**src/rtl/dds_cmd_pkg.sv**
```systemverilog
// Shared definitions for the DDS command encoder: select codes, field
// positions inside the 60-bit data payload, the frequency window table,
// the command-word layout and the encoder FSM states.
package dds_cmd_pkg;

    localparam logic [3:0] SEL_FAP_W0    = 4'h0;
    localparam logic [3:0] SEL_FREQ_FULL = 4'h1;
    localparam logic [3:0] SEL_TOFF      = 4'h4;
    localparam logic [3:0] SEL_AOFF      = 4'h5;

    localparam int AMP_LSB   = 46;
    localparam int PHASE_LSB = 32;

    // Frequency windows, searched from index 0 upwards; the first window
    // whose 32 bits cover every changed frequency bit wins.
    localparam int N_WIN = 9;
    localparam logic [N_WIN-1:0][3:0] WIN_CODE = {
        4'hF, 4'hE, 4'hD, 4'hC, 4'hB, 4'hA, 4'h9, 4'h8, 4'h0
    };
    localparam logic [N_WIN-1:0][5:0] WIN_LSB = {
        6'd0, 6'd2, 6'd4, 6'd6, 6'd8, 6'd10, 6'd12, 6'd14, 6'd16
    };

    typedef struct packed {
        logic [63:0] timestamp;
        logic [3:0]  sel;
        logic [59:0] data;
    } cmd_word_t;

    typedef enum logic [2:0] {
        ST_IDLE,
        ST_TOFF,
        ST_AOFF,
        ST_FULL,
        ST_FAP
    } enc_state_t;

endpackage

```
**src/rtl/dds_freq_window_sel.sv**
```systemverilog
// Picks the narrowest-priority 32-bit frequency window that contains every
// bit that changed between the new and the shadowed frequency.
import dds_cmd_pkg::*;

module dds_freq_window_sel (
    input  logic [47:0] diff,
    output logic        hit,
    output logic [3:0]  code,
    output logic [5:0]  lsb
);

    // Walk the table from the back so the lowest matching index ends up selected.
    always_comb begin
        hit  = 1'b0;
        code = WIN_CODE[0];
        lsb  = WIN_LSB[0];
        for (int i = N_WIN - 1; i >= 0; i--) begin
            if ((diff & ~(48'hFFFF_FFFF << WIN_LSB[i])) == 48'd0) begin
                hit  = 1'b1;
                code = WIN_CODE[i];
                lsb  = WIN_LSB[i];
            end
        end
    end

endmodule

```
**src/rtl/dds_command_encoder.sv**
```systemverilog
// Packs one parameter-update request into the shortest run of 128-bit DDS
// command words, tracking a shadow of the controller registers.
// Handshake: a request moves on req_valid & req_ready; a word moves on
// cmd_tvalid & cmd_tready, and cmd_tdata never changes while a word waits.
import dds_cmd_pkg::*;

module dds_command_encoder #(
    parameter logic [63:0] TS_STEP        = 64'd1,
    parameter bit          SKIP_UNCHANGED = 1'b1
) (
    input  logic          clk,
    input  logic          reset,
    input  logic          req_valid,
    output logic          req_ready,
    input  logic [63:0]   req_timestamp,
    input  logic [4:0]    req_mask,
    input  logic [47:0]   req_freq,
    input  logic [13:0]   req_amp,
    input  logic [13:0]   req_phase,
    input  logic [13:0]   req_amp_offset,
    input  logic [59:0]   req_time_offset,
    output logic [127:0]  cmd_tdata,
    output logic          cmd_tvalid,
    input  logic          cmd_tready,
    output logic          req_done,
    output logic [2:0]    words_sent
);

    enc_state_t  state, nxt_state;

    logic [47:0] sh_freq;
    logic [13:0] sh_amp, sh_phase, sh_aoff;
    logic [59:0] sh_toff;

    logic [47:0] r_freq;
    logic [13:0] r_amp, r_phase, r_aoff;
    logic [59:0] r_toff;
    logic [63:0] r_ts;
    logic [3:0]  r_code;
    logic [5:0]  r_lsb;
    logic        p_toff, p_aoff, p_full, p_fap;
    logic [2:0]  cnt;

    logic [47:0] a_freq, diff;
    logic [13:0] a_amp, a_phase, a_aoff;
    logic [59:0] a_toff;
    logic        need_f, need_a, need_p, need_ao, need_to;
    logic        win_hit;
    logic [3:0]  win_code;
    logic [5:0]  win_lsb;

    logic        idle;
    logic [47:0] c_freq;
    logic [13:0] c_amp, c_phase, c_aoff;
    logic [59:0] c_toff;
    logic [63:0] c_ts;
    logic [3:0]  c_code;
    logic [5:0]  c_lsb;
    logic        n_toff, n_aoff, n_full, n_fap;
    cmd_word_t   w;

    dds_freq_window_sel u_win (
        .diff (diff),
        .hit  (win_hit),
        .code (win_code),
        .lsb  (win_lsb)
    );

    // Effective request values (unmasked fields fall back to the shadow) and
    // which fields actually need to travel.
    always_comb begin
        a_freq  = req_mask[0] ? req_freq        : sh_freq;
        a_amp   = req_mask[1] ? req_amp         : sh_amp;
        a_phase = req_mask[2] ? req_phase       : sh_phase;
        a_aoff  = req_mask[3] ? req_amp_offset  : sh_aoff;
        a_toff  = req_mask[4] ? req_time_offset : sh_toff;
        diff    = a_freq ^ sh_freq;
        need_f  = req_mask[0] && (!SKIP_UNCHANGED || (req_freq        != sh_freq));
        need_a  = req_mask[1] && (!SKIP_UNCHANGED || (req_amp         != sh_amp));
        need_p  = req_mask[2] && (!SKIP_UNCHANGED || (req_phase       != sh_phase));
        need_ao = req_mask[3] && (!SKIP_UNCHANGED || (req_amp_offset  != sh_aoff));
        need_to = req_mask[4] && (!SKIP_UNCHANGED || (req_time_offset != sh_toff));
    end

    // Pick the word to present next: from the incoming request when idle,
    // otherwise from the remaining pending words of the registered request.
    always_comb begin
        idle    = (state == ST_IDLE);
        c_freq  = idle ? a_freq  : r_freq;
        c_amp   = idle ? a_amp   : r_amp;
        c_phase = idle ? a_phase : r_phase;
        c_aoff  = idle ? a_aoff  : r_aoff;
        c_toff  = idle ? a_toff  : r_toff;
        c_ts    = idle ? req_timestamp : r_ts + TS_STEP;
        c_code  = idle ? (win_hit ? win_code : SEL_FAP_W0) : r_code;
        c_lsb   = idle ? (win_hit ? win_lsb  : WIN_LSB[0]) : r_lsb;
        if (idle) begin
            n_toff = need_to;
            n_aoff = need_ao;
            n_full = !win_hit;
            n_fap  = win_hit ? (need_f | need_a | need_p) : (need_a | need_p);
        end else begin
            n_toff = p_toff && (state != ST_TOFF);
            n_aoff = p_aoff && (state != ST_AOFF);
            n_full = p_full && (state != ST_FULL);
            n_fap  = p_fap  && (state != ST_FAP);
        end
        if (n_toff)      nxt_state = ST_TOFF;
        else if (n_aoff) nxt_state = ST_AOFF;
        else if (n_full) nxt_state = ST_FULL;
        else if (n_fap)  nxt_state = ST_FAP;
        else             nxt_state = ST_IDLE;
        w           = '0;
        w.timestamp = c_ts;
        case (nxt_state)
            ST_TOFF: begin
                w.sel  = SEL_TOFF;
                w.data = c_toff;
            end
            ST_AOFF: begin
                w.sel        = SEL_AOFF;
                w.data[13:0] = c_aoff;
            end
            ST_FULL: begin
                w.sel        = SEL_FREQ_FULL;
                w.data[47:0] = c_freq;
            end
            ST_FAP: begin
                w.sel                   = c_code;
                w.data[31:0]            = 32'(c_freq >> c_lsb);
                w.data[PHASE_LSB +: 14] = c_phase;
                w.data[AMP_LSB +: 14]   = c_amp;
            end
            default: w.sel = SEL_FAP_W0;
        endcase
    end

    // Encoder FSM, request registers, shadow state and registered outputs.
    always_ff @(posedge clk) begin
        if (reset) begin
            state      <= ST_IDLE;
            req_ready  <= 1'b0;
            cmd_tvalid <= 1'b0;
            cmd_tdata  <= '0;
            req_done   <= 1'b0;
            words_sent <= '0;
            sh_freq    <= '0;
            sh_amp     <= '0;
            sh_phase   <= '0;
            sh_aoff    <= '0;
            sh_toff    <= '0;
            r_freq     <= '0;
            r_amp      <= '0;
            r_phase    <= '0;
            r_aoff     <= '0;
            r_toff     <= '0;
            r_ts       <= '0;
            r_code     <= '0;
            r_lsb      <= '0;
            p_toff     <= 1'b0;
            p_aoff     <= 1'b0;
            p_full     <= 1'b0;
            p_fap      <= 1'b0;
            cnt        <= '0;
        end else begin
            req_done <= 1'b0;
            if (state == ST_IDLE) begin
                req_ready <= 1'b1;
                if (req_valid && req_ready) begin
                    r_freq  <= c_freq;
                    r_amp   <= c_amp;
                    r_phase <= c_phase;
                    r_aoff  <= c_aoff;
                    r_toff  <= c_toff;
                    r_code  <= c_code;
                    r_lsb   <= c_lsb;
                    r_ts    <= c_ts;
                    p_toff  <= n_toff;
                    p_aoff  <= n_aoff;
                    p_full  <= n_full;
                    p_fap   <= n_fap;
                    cnt     <= '0;
                    if (nxt_state == ST_IDLE) begin
                        req_done   <= 1'b1;
                        words_sent <= '0;
                    end else begin
                        state      <= nxt_state;
                        req_ready  <= 1'b0;
                        cmd_tvalid <= 1'b1;
                        cmd_tdata  <= w;
                    end
                end
            end else if (cmd_tready) begin
                case (state)
                    ST_TOFF: sh_toff <= r_toff;
                    ST_AOFF: sh_aoff <= r_aoff;
                    ST_FULL: sh_freq <= r_freq;
                    ST_FAP: begin
                        sh_freq  <= r_freq;
                        sh_amp   <= r_amp;
                        sh_phase <= r_phase;
                    end
                    default: sh_toff <= sh_toff;
                endcase
                p_toff <= n_toff;
                p_aoff <= n_aoff;
                p_full <= n_full;
                p_fap  <= n_fap;
                cnt    <= cnt + 3'd1;
                state  <= nxt_state;
                if (nxt_state == ST_IDLE) begin
                    cmd_tvalid <= 1'b0;
                    req_ready  <= 1'b1;
                    req_done   <= 1'b1;
                    words_sent <= cnt + 3'd1;
                end else begin
                    cmd_tdata <= w;
                    r_ts      <= c_ts;
                end
            end
        end
    end

endmodule
```
**config.mk**
```make
export PLATFORM = ihp-sg13g2
export DESIGN_NAME = dds_command_encoder
export DESIGN_NICKNAME = d
export VERILOG_FILES = /design/src/rtl/dds_cmd_pkg.sv /design/src/rtl/dds_freq_window_sel.sv /design/src/rtl/dds_command_encoder.sv
export SDC_FILE = /design/constraint.sdc
export NUM_CORES = 2
export LEC_CHECK = 0
export ABC_AREA = 1
export BUFFER_PORTS_ARGS = -buffer_cell sg13g2_buf_2
export CAP_MARGIN = 25
export CORE_ASPECT_RATIO = 2
export CORE_MARGIN = 35
export CORE_UTILIZATION = 65
export CTS_BUF_LIST = sg13g2_buf_2
export DETAILED_ROUTE_END_ITERATION = 8
export GPL_ROUTABILITY_DRIVEN = 0
export PLACE_DENSITY = 0.89
export SLEW_MARGIN = 20
export SYNTH_ARGS = -nofsm -noshare
export SYNTH_HDL_FRONTEND = slang
export SYNTH_SLANG_ARGS = --single-unit
```
**constraint.sdc**
```tcl
create_clock -name clk -period 5.79 [get_ports clk]
set_input_delay 1.158 -clock clk [delete_from_list [all_inputs] [get_ports clk]]
set_output_delay 1.158 -clock clk [all_outputs]
set_load 0.005 [all_outputs]
```
Yosys cells after proc, flatten, opt, wreduce, memory -nomap -nowiden
Cells that the tools add are included.
W data, S select, Z words.
{"block": "word_totals", "register_bits": 518, "wordCells": 188, "in_bits": 223, "out_inout_bits": 134}
{"block": "classes", "n_shift": 1, "bitwise_logic": 5, "addsub": 2, "mux": 100, "reduce_logical": 36, "n_eq_ne": 20}
{"op": "$mux W128", "count": 4}
{"op": "$logic_not A48 Y1", "count": 9}
{"op": "$mux W64", "count": 5}
{"op": "$mux W60", "count": 2}
{"op": "$pmux W34 S3", "count": 1}
{"op": "$mux W48", "count": 2}
{"op": "$mux W14", "count": 6}
{"op": "$add A64 B1 Y64 const B", "count": 1}
{"op": "$mux W6", "count": 10}
{"op": "$ne A60 B60 Y1", "count": 1}
{"op": "$pmux W14 S4", "count": 1}
{"op": "$mux W3", "count": 16}
{"op": "$ne A48 B48 Y1", "count": 1}
{"op": "$shr A48 B6 Y32", "count": 1}
{"op": "$xor A48 B48 Y48", "count": 1}
{"op": "$mux W4", "count": 11}
{"op": "$ne A14 B14 Y1", "count": 3}
{"op": "$mux W1", "count": 39}
{"op": "$pmux W12 S2", "count": 1}
{"op": "$reduce_and A3 Y1", "count": 7}
{"op": "$pmux W4 S4", "count": 1}
{"op": "$eq A3 B2 Y1 const B", "count": 4}
{"op": "$logic_and A1 B1 Y1", "count": 10}
{"op": "$eq A3 B1 Y1 const B", "count": 2}
{"op": "other kinds (16)", "count": 25}

Depth between registers and ports, before layout
{"block": "depth", "depth_word": 23, "ltp_mapped": 26, "mapped_depth_nobuf": 24}

By module
From an unflattened synthesis, not the netlist that was laid out.
{"block": "unflattened", "hier_cells": 4117, "area_unflattened_um2": 56947.7}
{"mod": "dds_command_encoder", "seq_area_each_um2": 25376.2, "cells_each": 4041, "instances": 1, "area_each_um2": 56323.5}
{"mod": "dds_freq_window_sel", "seq_area_each_um2": 0.0, "cells_each": 76, "instances": 1, "area_each_um2": 624.2}

Worst setup path after synthesis
No wires, ideal clock.
{"block": "synth_path", "kind": "input -> register", "from": "input req_freq[1]", "to": "register cmd_tdata[11]", "n_path_buf": 4, "arrival_time_ps": 3217, "setup_slack_ps": 2450, "setup_ps": 124, "cell_stages": 24, "t_required_ps": 5666, "cell_sequence": "xnor2_1 -> nor2b_1 -> and3_1 -> buf_1 -> nand4_1 -> o21ai_1 -> inv_1 -> nand2_1 -> a21oi_1 -> nand2b_1 -> nand2_1 -> nand2_1 -> buf_1 -> buf_2 -> buf_1 -> o21ai_1 -> nor2_1 -> a21o_1 -> o21ai_1 -> nand2b_1 -> nand3_1 -> o21ai_1 -> nand2_1 -> a21oi_1"}
{"block": "synth_via", "elab_chain_cells": 22, "word_cells_on_any_way": 52, "cone_classes": "eq/ne: 5; shift: 1; mux: 32; bitwise: 3; reduce/logical: 11"}
{"element": "start: declaration", "line": "dds_command_encoder.sv:17", "text": "input logic [47:0] req_freq,"}
{"element": "$mux W48", "line": "dds_command_encoder.sv:72", "text": "a_freq = req_mask[0] ? req_freq : sh_freq;"}
{"element": "$xor A48 B48 Y48", "line": "dds_command_encoder.sv:77", "text": "diff = a_freq ^ sh_freq;"}
{"element": "$logic_not A48 Y1", "line": "dds_freq_window_sel.sv:18", "text": "if ((diff & ~(48'hFFFF_FFFF << WIN_LSB[i])) == 48'd0) begin"}
{"element": "$mux W1 (8 in series)", "line": "dds_freq_window_sel.sv:18"}
{"element": "$mux W1", "line": "dds_command_encoder.sv:101", "text": "n_fap = win_hit ? (need_f | need_a | need_p) : (need_a | need_p);"}
{"element": "$mux W1", "line": "dds_command_encoder.sv:97", "text": "if (idle) begin"}
{"element": "$mux W3", "line": "dds_command_encoder.sv:111", "text": "else if (n_fap) nxt_state = ST_FAP;"}
{"element": "$mux W3", "line": "dds_command_encoder.sv:110", "text": "else if (n_full) nxt_state = ST_FULL;"}
{"element": "$mux W3", "line": "dds_command_encoder.sv:109", "text": "else if (n_aoff) nxt_state = ST_AOFF;"}
{"element": "$mux W3", "line": "dds_command_encoder.sv:108", "text": "if (n_toff) nxt_state = ST_TOFF;"}
{"element": "$eq A3 B3 Y1, or another cell as far along", "line": "dds_command_encoder.sv:115", "text": "case (nxt_state)"}
{"element": "$pmux W14 S4", "line": "dds_command_encoder.sv:115"}
{"element": "$mux W128 (*)", "line": "dds_command_encoder.sv:183, dds_command_encoder.sv:211"}
{"element": "$mux W128 (on tied branches)", "line": "dds_command_encoder.sv:193, dds_command_encoder.sv:169"}
{"element": "$mux W128 (*)", "line": "dds_command_encoder.sv:167", "text": "if (state == ST_IDLE) begin"}
{"element": "end signal: assignment", "line": "dds_command_encoder.sv:190", "text": "cmd_tdata <= w;"}
{"element": "end signal: assignment", "line": "dds_command_encoder.sv:217", "text": "cmd_tdata <= w;"}
{"element": "end: declaration", "line": "dds_command_encoder.sv:22", "text": "output logic [127:0] cmd_tdata,"}
Every way passes the cells marked *; elsewhere a longest branch is shown, timed or not. The select of a mux whose other input is x is not followed.
A chain may end at the register's enable or synchronous reset.

Worst setup path in the final report
{"block": "layout_path", "from": "input req_freq[1]", "to": "register cmd_tdata[111]"}
{"block": "layout_via", "elab_chain_cells": 21, "word_cells_on_any_way": 35, "cone_classes": "eq/ne: 1; mux: 20; bitwise: 3; reduce/logical: 11"}
{"element": "$mux W48", "line": "dds_command_encoder.sv:72"}
{"element": "$xor A48 B48 Y48", "line": "dds_command_encoder.sv:77"}
{"element": "$logic_not A48 Y1", "line": "dds_freq_window_sel.sv:18"}
{"element": "$mux W1 (8 in series)", "line": "dds_freq_window_sel.sv:18"}
{"element": "$mux W1", "line": "dds_command_encoder.sv:101"}
{"element": "$mux W1", "line": "dds_command_encoder.sv:97"}
{"element": "$mux W3", "line": "dds_command_encoder.sv:111"}
{"element": "$mux W3 (*)", "line": "dds_command_encoder.sv:110"}
{"element": "$mux W3 (*)", "line": "dds_command_encoder.sv:109"}
{"element": "$mux W3 (*)", "line": "dds_command_encoder.sv:108"}
{"element": "$logic_not A3 Y1 (*)", "line": "dds_command_encoder.sv:183, dds_command_encoder.sv:211"}
{"element": "$mux W128 (*)"}
{"element": "$mux W128 (on tied branches)"}
{"element": "$mux W128 (*)"}
Marks and branches as above.

==> key figures <==
Setup path
  • Capturing point of the worst reg2reg path: r_ts[45]
  • Register-to-register path setup slack: 1.64 ns
  • Gate family responsible for the most delay along the worst path: buffers and inverters
  • Worst r2r src: r_ts[0]
  • CP most frequent cell: buf_1
  • Kind of launch point of the worst setup path: input port
  • Critical Path Fanout Max: 8
  • Crit path capture type: flip-flop
  • Required time worst endpoint: 6.27 ns
  • Worst-path cell chain: buf_2 -> xnor2_1 -> nor2b_1 -> and3_1 -> nand4_1 -> o21ai_1 -> inv_1 -> and2_1 -> nand2_1 -> nor3_1 -> o21ai_1 -> nand2_1 -> o21ai_1 -> nand2b_1 -> nand2_1 -> inv_1 -> buf_1 -> buf_1 -> buf_1 -> buf_1 -> buf_1 -> buf_1 -> o21ai_1 -> a21oi_1
  • CP arrival: 4.66 ns
  • Cell with the biggest individual delay on the critical path: nor2b_1
  • Critical path buffers and inverters: 9
  • Delay of the slowest cell on the worst path: 0.28 ns
  • Classification of the worst setup path: input port to flip-flop
  • Cell count of the worst reg-to-reg path: 16

CTS
  • Clock buffer count from CTS: 124
  • Worst skew pair latency: 0.63 ns
  • Clock Tree Root: buf_2
  • Clock tree from TritonCTS: done
  • Post-CTS setup-driven buffer insertion count: 0
  • Worst-case clock buffer depth: 3
  • Hold-fix buffer count after cts: 0
  • Clock transition time at the flip-flop clock pins of the worst setup and hold paths: 0.06 ns
  • PostCTS Resize Cnt: 0
  • Number of levels the H-tree was split into: 4
  • Number of clock sinks seen by CTS: 518

STA
  • Worst max-slew margin expressed relative to the limit: 68.5%
  • Number of failing hold endpoints at the final stage: 0
  • Hold_ws: 0.296 ns
  • Pins over their fanout limit: 1
  • Fin crit period: 4.18 ns
  • Final Cycle Share: 72.2%
  • Fmax: 0.239 GHz
  • Total setup violations reported at the end of the flow: 0
  • Setup repair after global routing missed its margin: no
  • Final Slew Violations: 0
  • Worst-Margin Slew: 0.791 ns
  • Setup skew after layout: 0.0554 ns
  • Slack of the critical path: 1.61 ns
  • Setup TNS: 0 ns

Drt
  • Average detailed-routed wire length per instance: 29.2 µm
  • Via density per instance: 6.30
  • Number of DRC markers in iteration 0: 2882
  • Number of nets with antenna violations after detailed routing: 0
  • Vias after detailed routing: 33000
  • Final wirelength: 153000 µm
  • Residual DRC: 0
  • DRT Pass-1 Iters: 5

Worst hold path
  • Hold path endpoint: r_lsb[0]
  • Number of instances on the worst hold path: 2
  • Class of the tightest hold or removal check: flip-flop to flip-flop
  • Origin of the worst min-delay path: r_lsb[0]

Logic synthesis
  • Synthesis Warnings: 1
  • Share of the yosys chip area belonging to registers: 45.0%
  • Cell area after synthesis: 56400 µm²
  • Cells after synthesis: 4091
  • Syn_area_per_cell: 13.8 µm²
  • Distinct cells, synth: 34
  • Dominant synthesized flop cell: dfrbpq_1
  • Flip-flop and latch count after synthesis: 518

Pwr
  • Peak supply drop: 4.93 mV
  • Power density of the placed cells: 238 nW/µm²
  • Static leakage: 1.54 µW

Global routing
  • Vias in the first global route: 29600
  • Number of antenna violations at the first check in global routing: 1
  • Largest net degree at the start of global routing: 17
  • Total gr overflow: 0
  • Wire length of the first global-routing pass: 221000 µm
  • Gr usage total: 14.4%

Floorplanning
  • Die outline area: 135000 µm²
  • Number of placed I/O pins: 357
  • Initial cell density of the core: 65.9%
  • Area inside the core boundary: 85600 µm²
  • Number of core rows: 109
  • Y dimension of the die: 487 µm
  • Die width: 278 µm
  • Number of tapcells: 0

Final layout
  • Number of nets at the end of the flow: 5400
  • Most frequent standard cell in the layout excluding fill and tap cells: o21ai_1
  • Most frequent cells in the layout: o21ai_1 (858), a21oi_1 (689), dfrbpq_1 (518), tiehi (518), buf_2 (486)
  • Proportion of layout cells with a drive suffix above 1: 9.89%
  • # fillers: 4015
  • Storage cell area: 25400 µm²
  • Area of the multi-input gates: 26200 µm²
  • Post-synthesis to final-layout area growth: 16.1%
  • Post-Layout Cell Count: 5242

Placement
  • Dpl hpwl: 130000 µm
  • Post-placement worst setup slack: 1.10 ns
  • DP Cell Count: 5051
  • I/O Buffers: 356

Job
  • Max-capacitance violation count: 0

Outcome
  • Status: finished, violations left
  • Violated checks: max-fanout violations
-- how the worst max path moves through the flow --
stage / startpoint / to / slack [ns] / cells past startpoint
after CTS: r_ts[0] / r_ts[45] / 1.69 / 16
after global placement: req_freq[1] / cmd_tdata[111] / 1.25 / 24
after floorplan: req_freq[1] / cmd_tdata[11] / 2.45 / 24
after global routing: r_ts[0] / r_ts[45] / 1.24 / 16
final: req_freq[1] / cmd_tdata[111] / 1.61 / 24
after detailed placement: req_freq[1] / cmd_tdata[111] / 1.10 / 24
-- metal layers --
| layer | track usage, % | wire (µm) | up-vias | part of all wire (%) |
|---|---|---|---|---|
| Metal1 | - | - | 16000 | - |
| Metal2 | 36.7 | 72300 | 14900 | 47 |
| Metal3 | 19.2 | 58500 | 2152 | 38 |
| Metal4 | 3.76 | 22100 | 30 | 14 |
| Metal5 | 0 | 246 | - | 0.16 |
-- cell type report --
cell class                 instances  share of cell area (%)
inverter                         387                    3.22
timing repair buffer             803                    9.89
sequential                       518                    38.8
multi-input combinational       2825                    40.0
clock buffer                     129                    1.79
tie                              518                    5.74
clock inverter                    60                   0.549
antenna                            2                  0.0166
-- power breakdown --
part	internal (µW)	switching (µW)
combinational	2260	4990
clock	472	900
sequential	6440	523
total	9170	6420
-- cells in the mapped netlist (2+ instances only) --
master,count,area share [%]
a21o_1,18,0.41
a21oi_1,689,11
a21oi_2,3,0.077
a221oi_1,25,0.64
a22oi_1,71,1.4
and2_1,10,0.16
and3_1,9,0.20
buf_1,343,4.4
buf_2,10,0.16
buf_4,5,0.13
buf_8,2,0.084
dfrbpq_1,518,45
inv_1,387,3.7
mux2_1,45,1.4
nand2_1,408,5.2
nand2_2,2,0.039
nand2b_1,56,0.90
nand3_1,73,1.2
nand3b_1,9,0.20
nand4_1,30,0.58
nor2_1,225,2.9
nor2_2,2,0.039
nor2b_1,67,1.1
nor2b_2,2,0.045
nor3_1,57,0.92
nor3_2,8,0.23
nor4_1,18,0.35
o21ai_1,858,14
or2_1,2,0.032
xnor2_1,77,2.0
xor2_1,59,1.5
-- metrics by stage --
stage / utilization [%] / power, µW / area (µm²)
detailed placement: 74.7 / 14100 / 63900
floorplan: - / 11400 / 60200
CTS: 76.4 / 15400 / 65500
global route: 76.5 / 16500 / 65500
finish: 76.5 / 15600 / 65500
global placement: 74.7 / 13900 / 63900
-- sequential cells by signal, indices dropped and copies added, names as in the netlist, 48 cells and up --
register	flops
cmd_tdata	128
r_ts	64
r_toff	60
sh_toff	60
r_freq	48
sh_freq	48
-- worst min-delay path, stage by stage (launching register included) --
cell      delay, ns
dfrbpq_1       0.18
inv_1          0.04
nor3_1         0.04
-- cell families (layout without fill, tap and decap cells) --
kind of cell	after synthesis	after routing	share of synthesized area (%)
mux	45	45	1.45
compound gates	1664	1664	27.4
other cells	1	520	0.0129
flops	518	518	45.0
buf+inv	747	1379	8.52
simple gates	980	980	14.2
xor+xnor	136	136	3.50
Note: power is estimated with default switching activity, not from simulation.
